**src/rtl/fetch_seq.sv**
```systemverilog
// Instruction-fetch control sequencer: drives PC/MA/MD/IR/C strobes for a single shared bus.
// Optional `SINGLE_STEP_EN adds a step input and a STEP_WAIT state between T2 and EXEC.
module fetch_seq #(
    parameter int MEM_TO = 16,
    parameter int CNT_W  = 16
) (
    input  logic             clk,
    input  logic             rst,
    input  logic             start,
    input  logic             halt,
    input  logic             mem_ack,
    input  logic             exec_done,
`ifdef SINGLE_STEP_EN
    input  logic             step,
`endif
    output logic             PCout,
    output logic             PCin,
    output logic             MAin,
    output logic             INC4,
    output logic             Cin,
    output logic             Cout,
    output logic             mem_rd,
    output logic             MDout,
    output logic             IRin,
    output logic             exec_go,
    output logic             busy,
    output logic             err,
    output logic [CNT_W-1:0] fetch_cnt
);

    localparam int TMO_W = (MEM_TO > 1) ? $clog2(MEM_TO) : 1;

    typedef enum logic [3:0] {
        S_IDLE,
        S_T0,
        S_T1,
        S_T2,
`ifdef SINGLE_STEP_EN
        S_STEP_WAIT,
`endif
        S_EXEC1,
        S_EXEC,
        S_HALTED,
        S_ERR
    } state_t;

    state_t           state, state_nxt;
    logic [TMO_W-1:0] tmo_cnt;
    logic             start_q;
    logic             start_rise;
    logic             t1_first;

    assign start_rise = start & ~start_q;
    // The timeout counter is zero exactly in the first T1 cycle.
    assign t1_first   = (tmo_cnt == '0);

    // NOTE: sequential state uses non-blocking assignments so every register samples pre-edge values.
    always_ff @(posedge clk or negedge rst) begin
        if (!rst) begin
            state     <= S_IDLE;
            tmo_cnt   <= '0;
            start_q   <= 1'b0;
            fetch_cnt <= '0;
        end else begin
            state   <= state_nxt;
            start_q <= start;
            if (state == S_T0)
                tmo_cnt <= '0;
            else if (state == S_T1 && !mem_ack)
                tmo_cnt <= tmo_cnt + TMO_W'(1);
            if (state == S_T2)
                fetch_cnt <= fetch_cnt + CNT_W'(1);
        end
    end

    // NOTE: every output and next-state is defaulted first so no path through the case infers a latch.
    always_comb begin
        state_nxt = state;
        PCout     = 1'b0;
        PCin      = 1'b0;
        MAin      = 1'b0;
        INC4      = 1'b0;
        Cin       = 1'b0;
        Cout      = 1'b0;
        mem_rd    = 1'b0;
        MDout     = 1'b0;
        IRin      = 1'b0;
        exec_go   = 1'b0;
        busy      = 1'b0;
        err       = 1'b0;
        case (state)
            S_IDLE: begin
                if (start) state_nxt = S_T0;
            end
            S_T0: begin
                {PCout, MAin, INC4, Cin, busy} = '1;
                state_nxt = S_T1;
            end
            S_T1: begin
                busy   = 1'b1;
                mem_rd = 1'b1;
                Cout   = t1_first;
                PCin   = t1_first;
                if (mem_ack)
                    state_nxt = S_T2;
                else if (tmo_cnt == TMO_W'(MEM_TO - 1))
                    state_nxt = S_ERR;
            end
            S_T2: begin
                {MDout, IRin, busy} = '1;
`ifdef SINGLE_STEP_EN
                state_nxt = S_STEP_WAIT;
`else
                state_nxt = S_EXEC1;
`endif
            end
`ifdef SINGLE_STEP_EN
            S_STEP_WAIT: begin
                busy = 1'b1;
                if (step) state_nxt = S_EXEC1;
            end
`endif
            S_EXEC1, S_EXEC: begin
                busy    = 1'b1;
                exec_go = (state == S_EXEC1);
                if (exec_done)
                    state_nxt = halt ? S_HALTED : S_T0;
                else
                    state_nxt = S_EXEC;
            end
            S_HALTED: begin
                if (start_rise) state_nxt = S_T0;
            end
            S_ERR: begin
                err = 1'b1;
            end
            default: state_nxt = S_IDLE;
        endcase
    end

endmodule

```
**config.mk**
```make
export PLATFORM = ihp-sg13g2
export DESIGN_NAME = fetch_seq
export DESIGN_NICKNAME = d
export VERILOG_FILES = /design/src/rtl/fetch_seq.sv
export SDC_FILE = /design/constraint.sdc
export NUM_CORES = 1
export LEC_CHECK = 0
export ABC_AREA = 0
export BUFFER_PORTS_ARGS = -buffer_cell sg13g2_buf_4
export CAP_MARGIN = 20
export CORE_MARGIN = 24
export CORE_UTILIZATION = 57
export CTS_CLUSTER_SIZE = 8
export DETAILED_ROUTE_END_ITERATION = 8
export MAX_ROUTING_LAYER = Metal4
export PLACE_DENSITY_LB_ADDON = 0.3
export SLEW_MARGIN = 5
export SYNTH_ARGS = -nofsm -noshare
export SYNTH_HDL_FRONTEND = slang
export SYNTH_SLANG_ARGS = --single-unit
```
**constraint.sdc**
```tcl
create_clock -name clk -period 2.4 [get_ports clk]
set_input_delay 0 -clock clk [delete_from_list [all_inputs] [get_ports clk]]
set_output_delay 0 -clock clk [all_outputs]
set_load 0.02 [all_outputs]
```
Yosys cells after proc, flatten, opt, wreduce, memory -nomap -nowiden
Cells that the tools add are included.
{ "word_totals": {"ff_bits": 25, "inputBits": 6, "out_inout_bits": 28, "word_cells": 44} }
{ "classes": {"add_sub_neg": 2, "n_eq_ne": 11, "muxes": 16, "bitwise_logic": 3, "reduce_logical": 8} }
{ "op_table": {"columns": ["op", "n"], "rows": [
  ["$pmux 4 s7", 1],
  ["$mux 4", 6],
  ["$add 16x1->16 const B", 1],
  ["$eq 4x3->1 const B", 4],
  ["$eq 4x2->1 const B", 2],
  ["$logic_not 4->1", 2],
  ["$mux 1", 7],
  ["$mux 3", 2],
  ["$reduce_or 5->1", 1],
  ["$add 4x1->4 const B", 1],
  ["$eq 4x1->1 const B", 1],
  ["$eq 4x4->1 const B", 1],
  ["$ne 2x2->1 const B", 2],
  ["$reduce_and 4->1", 1],
  ["$ne 3x2->1 const B", 1],
  ["$not 1->1", 2],
  ["$reduce_bool 2->1", 1],
  ["$reduce_or 2->1", 1],
  ["$and 1x1->1", 1],
  ["$logic_and 1x1->1", 1],
  ["$logic_not 1->1", 1]
]} }

Longest topological paths before layout
Gate-level depths: netlist (run 1).
{ "depth": {"depth_word": 4, "ltp_mapped": 7} }

Worst setup path after synthesis (run 1)
Ideal clock, no wire load.
{ "synth_timing": {"kind": "reg2reg", "startpoint": "reg state[2]", "endpoint": "reg fetch_cnt[15]", "setup_ns": 0.125, "arrival_time_ns": 0.945, "t_required_ns": 2.275, "path_slack_ns": 1.331, "stages_incl_launch_ff": 8, "path_buffers": 3, "period_less_slack_ns": 1.069, "path_cell_list": "dfrbpq_1 > buf_8 > nand3b_1 > buf_4 > or4_1 > buf_4 > nor4_2 > xor2_1"} }
{ "synth_via": {"elab_chain_cells": 1} }
{ "synth_lines": {"columns": ["item", "line_no", "text"], "rows": [
  ["start, declared", "47", "state_t state, state_nxt;"],
  ["start signal, assigned", "65", "state <= state_nxt;"],
  ["$eq 4x2->1", "71", "if (state == S_T2)"],
  ["end signal, assigned", "72", "fetch_cnt <= fetch_cnt + CNT_W'(1);"],
  ["end, declared", "28", "output logic [CNT_W-1:0] fetch_cnt"]
]} }
Every way passes these cells.
A chain may end at the register's enable or synchronous reset.

Final worst setup path (run 1)
{ "layout_timing": {"startpoint": "reg state[1]", "endpoint": "reg fetch_cnt[12]"} }
The elaborated chain is that of the path after synthesis.

==> results of run 1 <==
[worst reg2reg max path, delay by kind of cell (launching register included)]
kind | cells | stage delay (ns)
and+or+nand+nor | 3 | 0.80
DFF | 1 | 0.27
xor gates and xnor gates | 1 | 0.13
[cell families after synthesis]
group | share of synthesized area (%)
xor+xnor | 13.09
compound gates | 3.601
buf+inv | 6.792
flops | 53.03
simple gates | 23.49
[Yosys cell counts (all sizes together)]
| cell type | count | share of area, % |
|---|---|---|
| dfrbpq | 24 | 53 |
| nor2 | 13 | 4.3 |
| xnor2 | 12 | 7.9 |
| inv | 10 | 2.5 |
| buf | 9 | 4.3 |
| nand3 | 8 | 3.3 |
| nor3 | 8 | 3.3 |
| xor2 | 8 | 5.2 |
| nand2 | 5 | 1.6 |
| nand4 | 5 | 2.5 |
| and2 | 4 | 1.6 |
| o21ai | 4 | 1.6 |
| nor4 | 3 | 2.5 |
| a21o | 2 | 1.1 |
| a21oi | 2 | 0.82 |
| and3 | 2 | 1.1 |
| and4 | 2 | 1.3 |
| nand2b | 1 | 0.41 |
| nand3b | 1 | 0.57 |
| nor2b | 1 | 0.41 |
| or4 | 1 | 0.65 |
[power groups by stage]
stage	registers [uW]	clock network (uW)	logic, uW
after global routing	721	139	490
after CTS	710	122	454
after detailed placement	720	0	451
after global placement	715	0	429
final	711	121	448
after floorplan	727	0	254
[per-stage QoR]
| step | hold slack, ns | total power [uW] | setup WS [ns] | utilization (%) |
|---|---|---|---|---|
| 3_5_place_dp | 0.1022 | 1171 | 1.134 | 75.09 |
| 3_3_place_gp | 0.09945 | 1143 | 1.223 | 75.09 |
| 6_report | 0.08857 | 1280 | 1.079 | 77.31 |
| 2_1_floorplan | 0.03223 | 981.7 | 1.331 | - |
| 4_1_cts | 0.08232 | 1286 | 1.109 | 77.31 |
| 5_1_grt | 0.05640 | 1350 | 0.9910 | 77.31 |
[what timing repair did]
action	4_1_cts	5_1_grt
hold endpoints to repair	4	0
hold buffers	2	0
setup endpoints to repair	0	0
setup buffers	0	0
[area by class of cell]
class / count / area (sq um) / share of cell area [%]
repair buffers: 40 / 547.9 / 20.19
inverters: 10 / 54.43 / 2.005
clock buffers: 5 / 45.36 / 1.671
flip-flops and latches: 24 / 1176 / 43.32
multi-input cells: 82 / 890.9 / 32.82
[worst max-delay path by stage]
stage,from,endpoint,slack [ns],depth (start not counted)
global placement,state[1],fetch_cnt[15],1.22,4
floorplan,state[2],fetch_cnt[15],1.33,7
detailed placement,state[1],fetch_cnt[15],1.13,4
global route,state[2],INC4,0.99,5
CTS,state[1],fetch_cnt[12],1.11,4
finish,state[1],fetch_cnt[12],1.08,4
[sequential cells by signal, summed over array words and instances (netlist names)]
signal,flops
start_q,1
fetch_cnt,16
tmo_cnt,4
state,3
[layer usage]
layer / up-vias / share of wire, % / global-route usage, % / wire length (um)
Metal5: - / 0 / - / 0
Metal3: 43 / 36 / 7.008 / 1590
Metal4: 0 / 6.0 / 0.8860 / 265
Metal2: 452 / 58 / 14.60 / 2581
Metal1: 507 / - / - / -
==> flow_summary.yaml, run 1 <==
setup_path:
  endpoint_class_of_the_critical_path: "flip-flop"
  critical_path_buf_inv_count: 0
  timing.reg2reg.worst_path_depth: 4
  timing.critical_path.arrival_ns: 1.40
  rr_endpoint: "fetch_cnt[12]"
  critPathRequiredTime_ns: 2.48
  timing_worst_setup_path_type: "reg2reg"
  timing.critical_path.cells: "nand3b_1 -> or4_1 -> nor3_1 -> xor2_1"
  reg2reg_slack_ns: 1.08
  path_max_fanout: 8
  cp_startpoint_kind: "flip-flop"
  cp_slowest_cell: "or4_1"
  slowest_delay_ns: 0.35
  timing.critical_path.max_delay_family: "simple AND/OR/NAND/NOR gates"
  worstReg2RegStart: "state[1]"
routing:
  drt.antenna.violating_nets: 0
  detail_route.first_pass.iterations: 4
  drt_iter0_drc: 111
  finalWirelength_mm: 4.436
  remaining_drc_errors: 0
  detail_route.wl_per_cell_um: 27.55
  vias_per_cell: 6.224
  route.vias.total: 1002
power:
  switching_fraction_of_total_power_pct: 30.18
  p_leak_uw: 0.07239
  sequential_share_of_power_pct: 55.6
  internal-power_uw: 893.6
  clkPwrFrac_pct: 9.4
  power.net_switching_uw: 386.2
  vdd_drop_max_v: 0.007326
  power.density_nw_per_um2: 471.5
  combinationalPowerShare_pct: 35.0
timing:
  final-setup-viol-count: 0
  final_hold_viol_count: 0
  finClkSkew_ns: 0.009460
  slew_violations: 0
  tightestPinTransition_ns: 0.2989
  achievable_freq_ghz: 0.7571
  final.setup.tns_ns: 0
  min_period_ns: 1.321
  slew_headroom_pct: 88.08
  rsz0062_at_grt: "false"
  final.period_utilization_pct: 55.03
  fanout_violations: 0
clocking:
  cts.sinks: 24
  tritoncts: "built"
  tritoncts.num_buffers: 5
  cts_htree_levels: 2
  clock_latency_reported_for_the_late_side_of_the_worst_skew_pair_ns: 0.20
  clk_pin_slew_ns: 0.07
  clk_path_buf_depth: 2
  cts.root.buffer_cell: "buf_2"
  postCtsResizedCells: 0
layout:
  layout-drive-gt1-share_pct: 24.84
  final_cell_count_no_fill: 161
  synthToLayoutAreaGrowth_pct: 22.42
  fin_nets: 169
  final_common_cell: "buf_4"
  insertedDiodeCount: 0
  filler_cell_count: 137
  most-common-layout-cells: "buf_4 (33), dfrbpq_1 (24), nor2_1 (13), xnor2_1 (12), inv_1 (10)"
  final_design_area_no_fill_sq_um: 2714
min_path:
  min-delay-start: "mem_ack"
  timing.hold.worst_endpoint: "state[2]"
  holdPathStages: 4
  hold_path.class: "in2reg"
grt:
  grt_first_pass_wirelength_mm: 7.012
  global_route.usage.total_pct: 7.452
  number_of_antenna_violations_at_the_first_check_in_global_routing: 0
  first_global_vias: 999
  grt_max_degree: 9
  globalRouteOverflowTotal: 0
floorplan:
  design.core.area_sq_um: 3511
  design.die.area_sq_um: 12180
  dieWidth_um: 110.4
  design.portCount: 34
  die-height_um: 110.4
  n_tap_cell: 0
  floorplan.rows: 15
  initial_core_util_pct: 63.15
synth:
  synth_sequential_area_ratio_pct: 53.03
  synthesis.yosys.warnings: 1
  synthesis.area_sq_um: 2217
  postSynthCellCount: 125
  synthesis.nets: 131
  post_synth_num_cell_types: 24
  synth_area_per_cell_sq_um: 17.74
  ys_ff_latch: 24
status:
  outcome: "finished, final reports clean"
placed_design:
  dp_hpwl_mm: 3.738
  gp_congestion: 0.6160
  placed_cells: 154
  post_dp_cell_area_sq_um: 2636
  numPortBuffers: 33
flow_run:
  drv.max_cap_violation_count: 0
(Power assumes the default switching activity.)
==> run 2, diff against run 1 <==
--- a/config.mk
+++ b/config.mk
@@ -9,7 +9,7 @@
 export BUFFER_PORTS_ARGS = -buffer_cell sg13g2_buf_4
 export CAP_MARGIN = 20
 export CORE_MARGIN = 24
-export CORE_UTILIZATION = 57
+export CORE_UTILIZATION = 48
 export CTS_CLUSTER_SIZE = 8
 export DETAILED_ROUTE_END_ITERATION = 8
 export MAX_ROUTING_LAYER = Metal4
==> constraint.sdc (replaced) <==
create_clock -name clk -period 1.2 [get_ports clk]
set_input_delay 0 -clock clk [delete_from_list [all_inputs] [get_ports clk]]
set_output_delay 0 -clock clk [all_outputs]
set_load 0.02 [all_outputs]
==> run 2 against run 1 <==
Against the previous run:
- clock power grew 93%
- clock skew shrank 0.0057 ns
- critical endpoint is now fetch_cnt[14]
- non-clock buffer count grew 11
- utilization shrank 13 points
- sequential power grew 100%
- power grew 100%
- first-iteration DRC count shrank 16%
- fmax grew 16%
- via count grew 1.6%
- cell count grew 6.8%
==> flow_summary.yaml, run 2 (synthesis gave the netlist of run 1 again) <==
setup_path:
  timing.reg2reg.worst_path_depth: 5
  endpoint_class_of_the_critical_path: "flip-flop"
  timing.critical_path.cells: "nand3b_1 -> buf_4 -> or4_1 -> nor3_1 -> xnor2_1"
  path_max_fanout: 6
  timing.critical_path.arrival_ns: 1.21
  reg2reg_slack_ns: 0.06
  rr_endpoint: "fetch_cnt[14]"
  slowest_delay_ns: 0.25
  worstReg2RegStart: "state[1]"
  cp_startpoint_kind: "flip-flop"
  timing_worst_setup_path_type: "reg2reg"
  critPathRequiredTime_ns: 1.27
  cp_slowest_cell: "dfrbpq_1"
floorplan:
  dieWidth_um: 116.0
  design.core.area_sq_um: 4349
  n_tap_cell: 0
  floorplan.rows: 17
  initial_core_util_pct: 50.98
  die-height_um: 116.0
  design.die.area_sq_um: 13450
  design.portCount: 34
routing:
  finalWirelength_mm: 4.366
  metal3_wl_post_dr_mm: 1.737
  wl_metal2_mm: 2.443
  remaining_drc_errors: 0
  vias_per_cell: 5.919
  detail_route.wl_per_cell_um: 25.38
  drt_iter0_drc: 93
  detail_route.first_pass.iterations: 4
  route.vias.total: 1018
  drt.antenna.violating_nets: 0
  wl_metal4_um: 185
power:
  power.density_nw_per_um2: 932.6
  vdd_drop_max_v: 0.01009
  total_power_uw: 2623
  p_leak_uw: 0.1152
timing:
  final.setup.tns_ns: 0
  slew_violations: 0
  fanout_violations: 0
  final_hold_viol_count: 0
  slew_headroom_pct: 89.93
  setup_slack_ns: 0.06087
  final-setup-viol-count: 0
  holdWs_ns: 0.06756
  final.period_utilization_pct: 94.93
  min_period_ns: 1.139
  rsz0062_at_grt: "false"
  finClkSkew_ns: 0.003756
  achievable_freq_ghz: 0.8779
  tightestPinTransition_ns: 0.2524
clocking:
  cts_htree_levels: 2
  tritoncts: "built"
  clk_pin_slew_ns: 0.06
  cts.root.buffer_cell: "buf_2"
  tritoncts.num_buffers: 5
  cts.sinks: 24
  clock_latency_reported_for_the_late_side_of_the_worst_skew_pair_ns: 0.20
  clk_path_buf_depth: 2
layout:
  fin_nets: 180
  regMostFlops: "fetch_cnt"
  core_util_final_pct: 64.66
  final_common_cell: "buf_4"
  insertedDiodeCount: 0
  largest_register_ffs: 16
  synthToLayoutAreaGrowth_pct: 26.84
  largestRegisters: "fetch_cnt: 16 flops, tmo_cnt: 4 flops, state: 3 flops"
  most-common-layout-cells: "buf_4 (34), dfrbpq_1 (23), buf_1 (15), xnor2_1 (12), nor2_1 (11)"
  layout-drive-gt1-share_pct: 26.16
placed_design:
  detailedPlace.worstSlack_ns: 0.07453
  numPortBuffers: 33
  dp_hpwl_mm: 3.512
  gp_congestion: 0.6213
grt:
  grt_first_pass_wirelength_mm: 6.616
  use_metal2_pct: 11.76
  global_route.usage.total_pct: 6.229
  number_of_antenna_violations_at_the_first_check_in_global_routing: 0
  first_global_vias: 1023
  grt_busiest_layer: "Metal2"
  globalRouteOverflowTotal: 0
  metal3_usage_pct: 6.343
  metal4_usage_pct: 0.5470
  grt_max_degree: 9
flow_run:
  drv.max_cap_violation_count: 0
min_path:
  min-delay-start: "exec_done"
  hold_path.class: "in2reg"
  timing.hold.worst_endpoint: "state[2]"
  holdPathStages: 4
status:
  outcome: "finished, final reports clean"
## run 2: power by group
group / switching [uW] / internal [uW] / total, uW
Clock: 151 / 83.3 / 234
Sequential: 114 / 1310 / 1430
Combinational: 519 / 444 / 963
Total: 784 / 1840 / 2620
## run 2: metal layers
layer | vias to the layer above | part of all wire, %
Metal4 | 0 | 4.2
Metal5 | - | 0
Metal3 | 30 | 40
Metal1 | 528 | -
Metal2 | 460 | 56
## run 2: repair_timing
action                                  in CTS  in global routing
endpoints found under the hold margin        5                  0
gates cloned                                 0                  0
setup buffers                                0                  8
pin swaps                                    0                  5
gates resized for setup                      2                  2
hold buffers                                 2                  0
endpoints found under the setup margin       6                 11
## run 2: final cells by class
cell class / instances / area, sq um
multi-input cells: 82 / 898.1
flip-flops and latches: 24 / 1178
fillers: 219 / 1537
clock buffers: 5 / 45.36
repair buffers: 51 / 635.0
inverters: 10 / 56.25
## run 2: per-stage QoR
stage | cells | area (sq um)
4_1_cts | 164 | 2743
6_report | 172 | 2812
2_1_floorplan | 125 | 2217
5_1_grt | 172 | 2812
3_3_place_gp | 157 | 2658
3_5_place_dp | 157 | 2658
## run 2: worst max-delay path: cells and delay by family (launching register included)
kind	cells	cell delay, ns
buffers and inverters	1	0.10
xor gates and xnor gates	1	0.13
DFF	1	0.25
and+or+nand+nor	3	0.53
## run 2: worst max-delay path by stage
stage,startpoint,endpoint,slack (ns)
floorplan,state[2],fetch_cnt[15],0.13
global placement,state[1],fetch_cnt[15],0.15
detailed placement,state[1],fetch_cnt[14],0.07
CTS,state[0],fetch_cnt[14],0.04
global route,fetch_cnt[2],fetch_cnt[14],0.0004
finish,state[1],fetch_cnt[14],0.06
==> run 3, diff against run 2 <==
--- a/config.mk
+++ b/config.mk
@@ -9,7 +9,8 @@
 export BUFFER_PORTS_ARGS = -buffer_cell sg13g2_buf_4
 export CAP_MARGIN = 20
 export CORE_MARGIN = 24
-export CORE_UTILIZATION = 48
+export CORE_UTILIZATION = 49
+export CTS_BUF_LIST = sg13g2_buf_4 sg13g2_buf_8
 export CTS_CLUSTER_SIZE = 8
 export DETAILED_ROUTE_END_ITERATION = 8
 export MAX_ROUTING_LAYER = Metal4
==> run 3 against run 2 <==
Against the previous run:
- fmax is 3.7% higher
- sequential power barely moved
- via count fell by 6.0%
- clock skew down 0.0020 ns
- cell count fell by 3.5%
- count of clock-buffer cells in the layout did not move
- combinational power decreased by 3.2%
- clock power rose by 32%
- wire length is 9.0% lower
==> flow_summary.yaml, run 3 (synthesis gave the netlist of run 1 again) <==
status:
  outcome: "finished, final reports clean"
grt:
  global_route.usage.total_pct: 6.067
  grt_max_degree: 9
  first_global_vias: 981
  globalRouteOverflowTotal: 0
  grt_first_pass_wirelength_mm: 6.472
  number_of_antenna_violations_at_the_first_check_in_global_routing: 0
clocking:
  cts.root.buffer_cell: "buf_4"
  tritoncts.num_buffers: 5
  cts.sinks: 24
  clk_pin_slew_ns: 0.04
  cts_htree_levels: 2
  clock_latency_reported_for_the_late_side_of_the_worst_skew_pair_ns: 0.19
  clk_path_buf_depth: 2
  tritoncts: "built"
  post-cts-setup-buffers: 0
routing:
  finalWirelength_mm: 3.973
  detail_route.first_pass.iterations: 4
  drt.antenna.violating_nets: 0
  drt_iter0_drc: 46
  detail_route.wl_per_cell_um: 23.93
  remaining_drc_errors: 0
  route.vias.total: 957
  vias_per_cell: 5.765
timing:
  final-setup-viol-count: 0
  final.setup.tns_ns: 0
  slew_violations: 0
  min_period_ns: 1.098
  finClkSkew_ns: 0.001727
  tightestPinTransition_ns: 0.2509
  holdWs_ns: 0.07114
  slew_headroom_pct: 89.99
  achievable_freq_ghz: 0.9104
  rsz0062_at_grt: "false"
  fanout_violations: 0
  final_hold_viol_count: 0
  final.period_utilization_pct: 91.54
layout:
  final_design_area_no_fill_sq_um: 2785
  final_common_cell: "buf_4"
  most-common-layout-cells: "buf_4 (38), dfrbpq_1 (24), xnor2_1 (12), nor2_1 (11)"
  synthToLayoutAreaGrowth_pct: 25.61
  largestRegisters: "fetch_cnt: 16 flops, tmo_cnt: 4 flops, state: 3 flops"
  largest_register_ffs: 16
  fin_nets: 174
  layout-drive-gt1-share_pct: 25.30
  regMostFlops: "fetch_cnt"
  insertedDiodeCount: 0
floorplan:
  die-height_um: 115.3
  n_tap_cell: 0
  design.portCount: 34
  design.die.area_sq_um: 13290
  initial_core_util_pct: 51.34
  dieWidth_um: 115.3
  design.core.area_sq_um: 4318
  floorplan.rows: 17
setup_path:
  timing.critical_path.cells: "buf_1 -> nor2_2 -> buf_1 -> and2_1 -> and2_1 -> buf_4"
  cp_slowest_cell: "dfrbpq_1"
  reg2reg_slack_ns: 0.11
  endpoint_class_of_the_critical_path: "primary output"
  slowest_delay_ns: 0.18
  timing.critical_path.max_delay_family: "buffers and inverters"
  cp_startpoint_kind: "flip-flop"
  timing_worst_setup_path_type: "reg2out"
  critical_path_buf_inv_count: 3
  worstReg2RegStart: "fetch_cnt[1]"
  timing.critical_path.from: "state[2]"
  critPathRequiredTime_ns: 1.20
  path_max_fanout: 8
  timing.critical_path.arrival_ns: 1.10
power:
  vdd_drop_max_v: 0.009229
  power.density_nw_per_um2: 950.3
  p_leak_uw: 0.1123
flow_run:
  drv.max_cap_violation_count: 0
placed_design:
  post_dp_cell_area_sq_um: 2673
  dp_hpwl_mm: 3.215
  gp_congestion: 0.6222
  numPortBuffers: 33
min_path:
  hold_path.class: "in2reg"
  min-delay-start: "exec_done"
run 3: area by class of cell:
type | instances | area [sq um]
clock buffers | 5 | 72.58
fillers | 229 | 1533
inverters | 10 | 54.43
multi-input cells | 82 | 898.1
flip-flops and latches | 24 | 1176
repair buffers | 45 | 584.2
run 3: per-stage QoR:
step	util, %	setup slack (ns)	total power (uW)	cells
after floorplan	-	0.1308	1963	125
after global placement	61.89	0.1804	2323	159
after detailed placement	61.89	0.1133	2347	159
after CTS	63.95	0.008923	2664	165
after global routing	64.50	0.01556	2789	166
final	64.50	0.1016	2647	166
run 3: worst paths after layout:
path	to	depth (start not counted)
setup reg to reg	fetch_cnt[14]	4
min in group asynchronous	fetch_cnt[8]	2
setup / recovery	PCin	6
max in group asynchronous	fetch_cnt[3]	3
hold reg to reg	fetch_cnt[15]	1
hold / removal	state[2]	4
run 3: where the power goes:
| part | total, uW | internal [uW] | switching [uW] |
|---|---|---|---|
| Clock | 310 | 153 | 157 |
| Sequential | 1400 | 1310 | 89.8 |
| Combinational | 932 | 418 | 514 |
| Total | 2650 | 1890 | 760 |
run 3: timing repair:
item,in CTS,in global routing
hold buffers,1,1
setup endpoints to repair,0,6
resized for setup,0,2
endpoints found under the hold margin,1,2
run 3: worst reg2reg max path: stages (launching register included):
cell and delay, ns:
dfrbpq_1 0.23, nand3_1 0.16, or4_1 0.29, nor3_1 0.15, xnor2_1 0.12
run 3: per-layer routing:
layer   track usage (%)  vias up  wire, um
Metal5                -        -         0
Metal2            11.84      426      2382
Metal3            6.289       10      1542
Metal4                0        0        48
Metal1                -      521         -
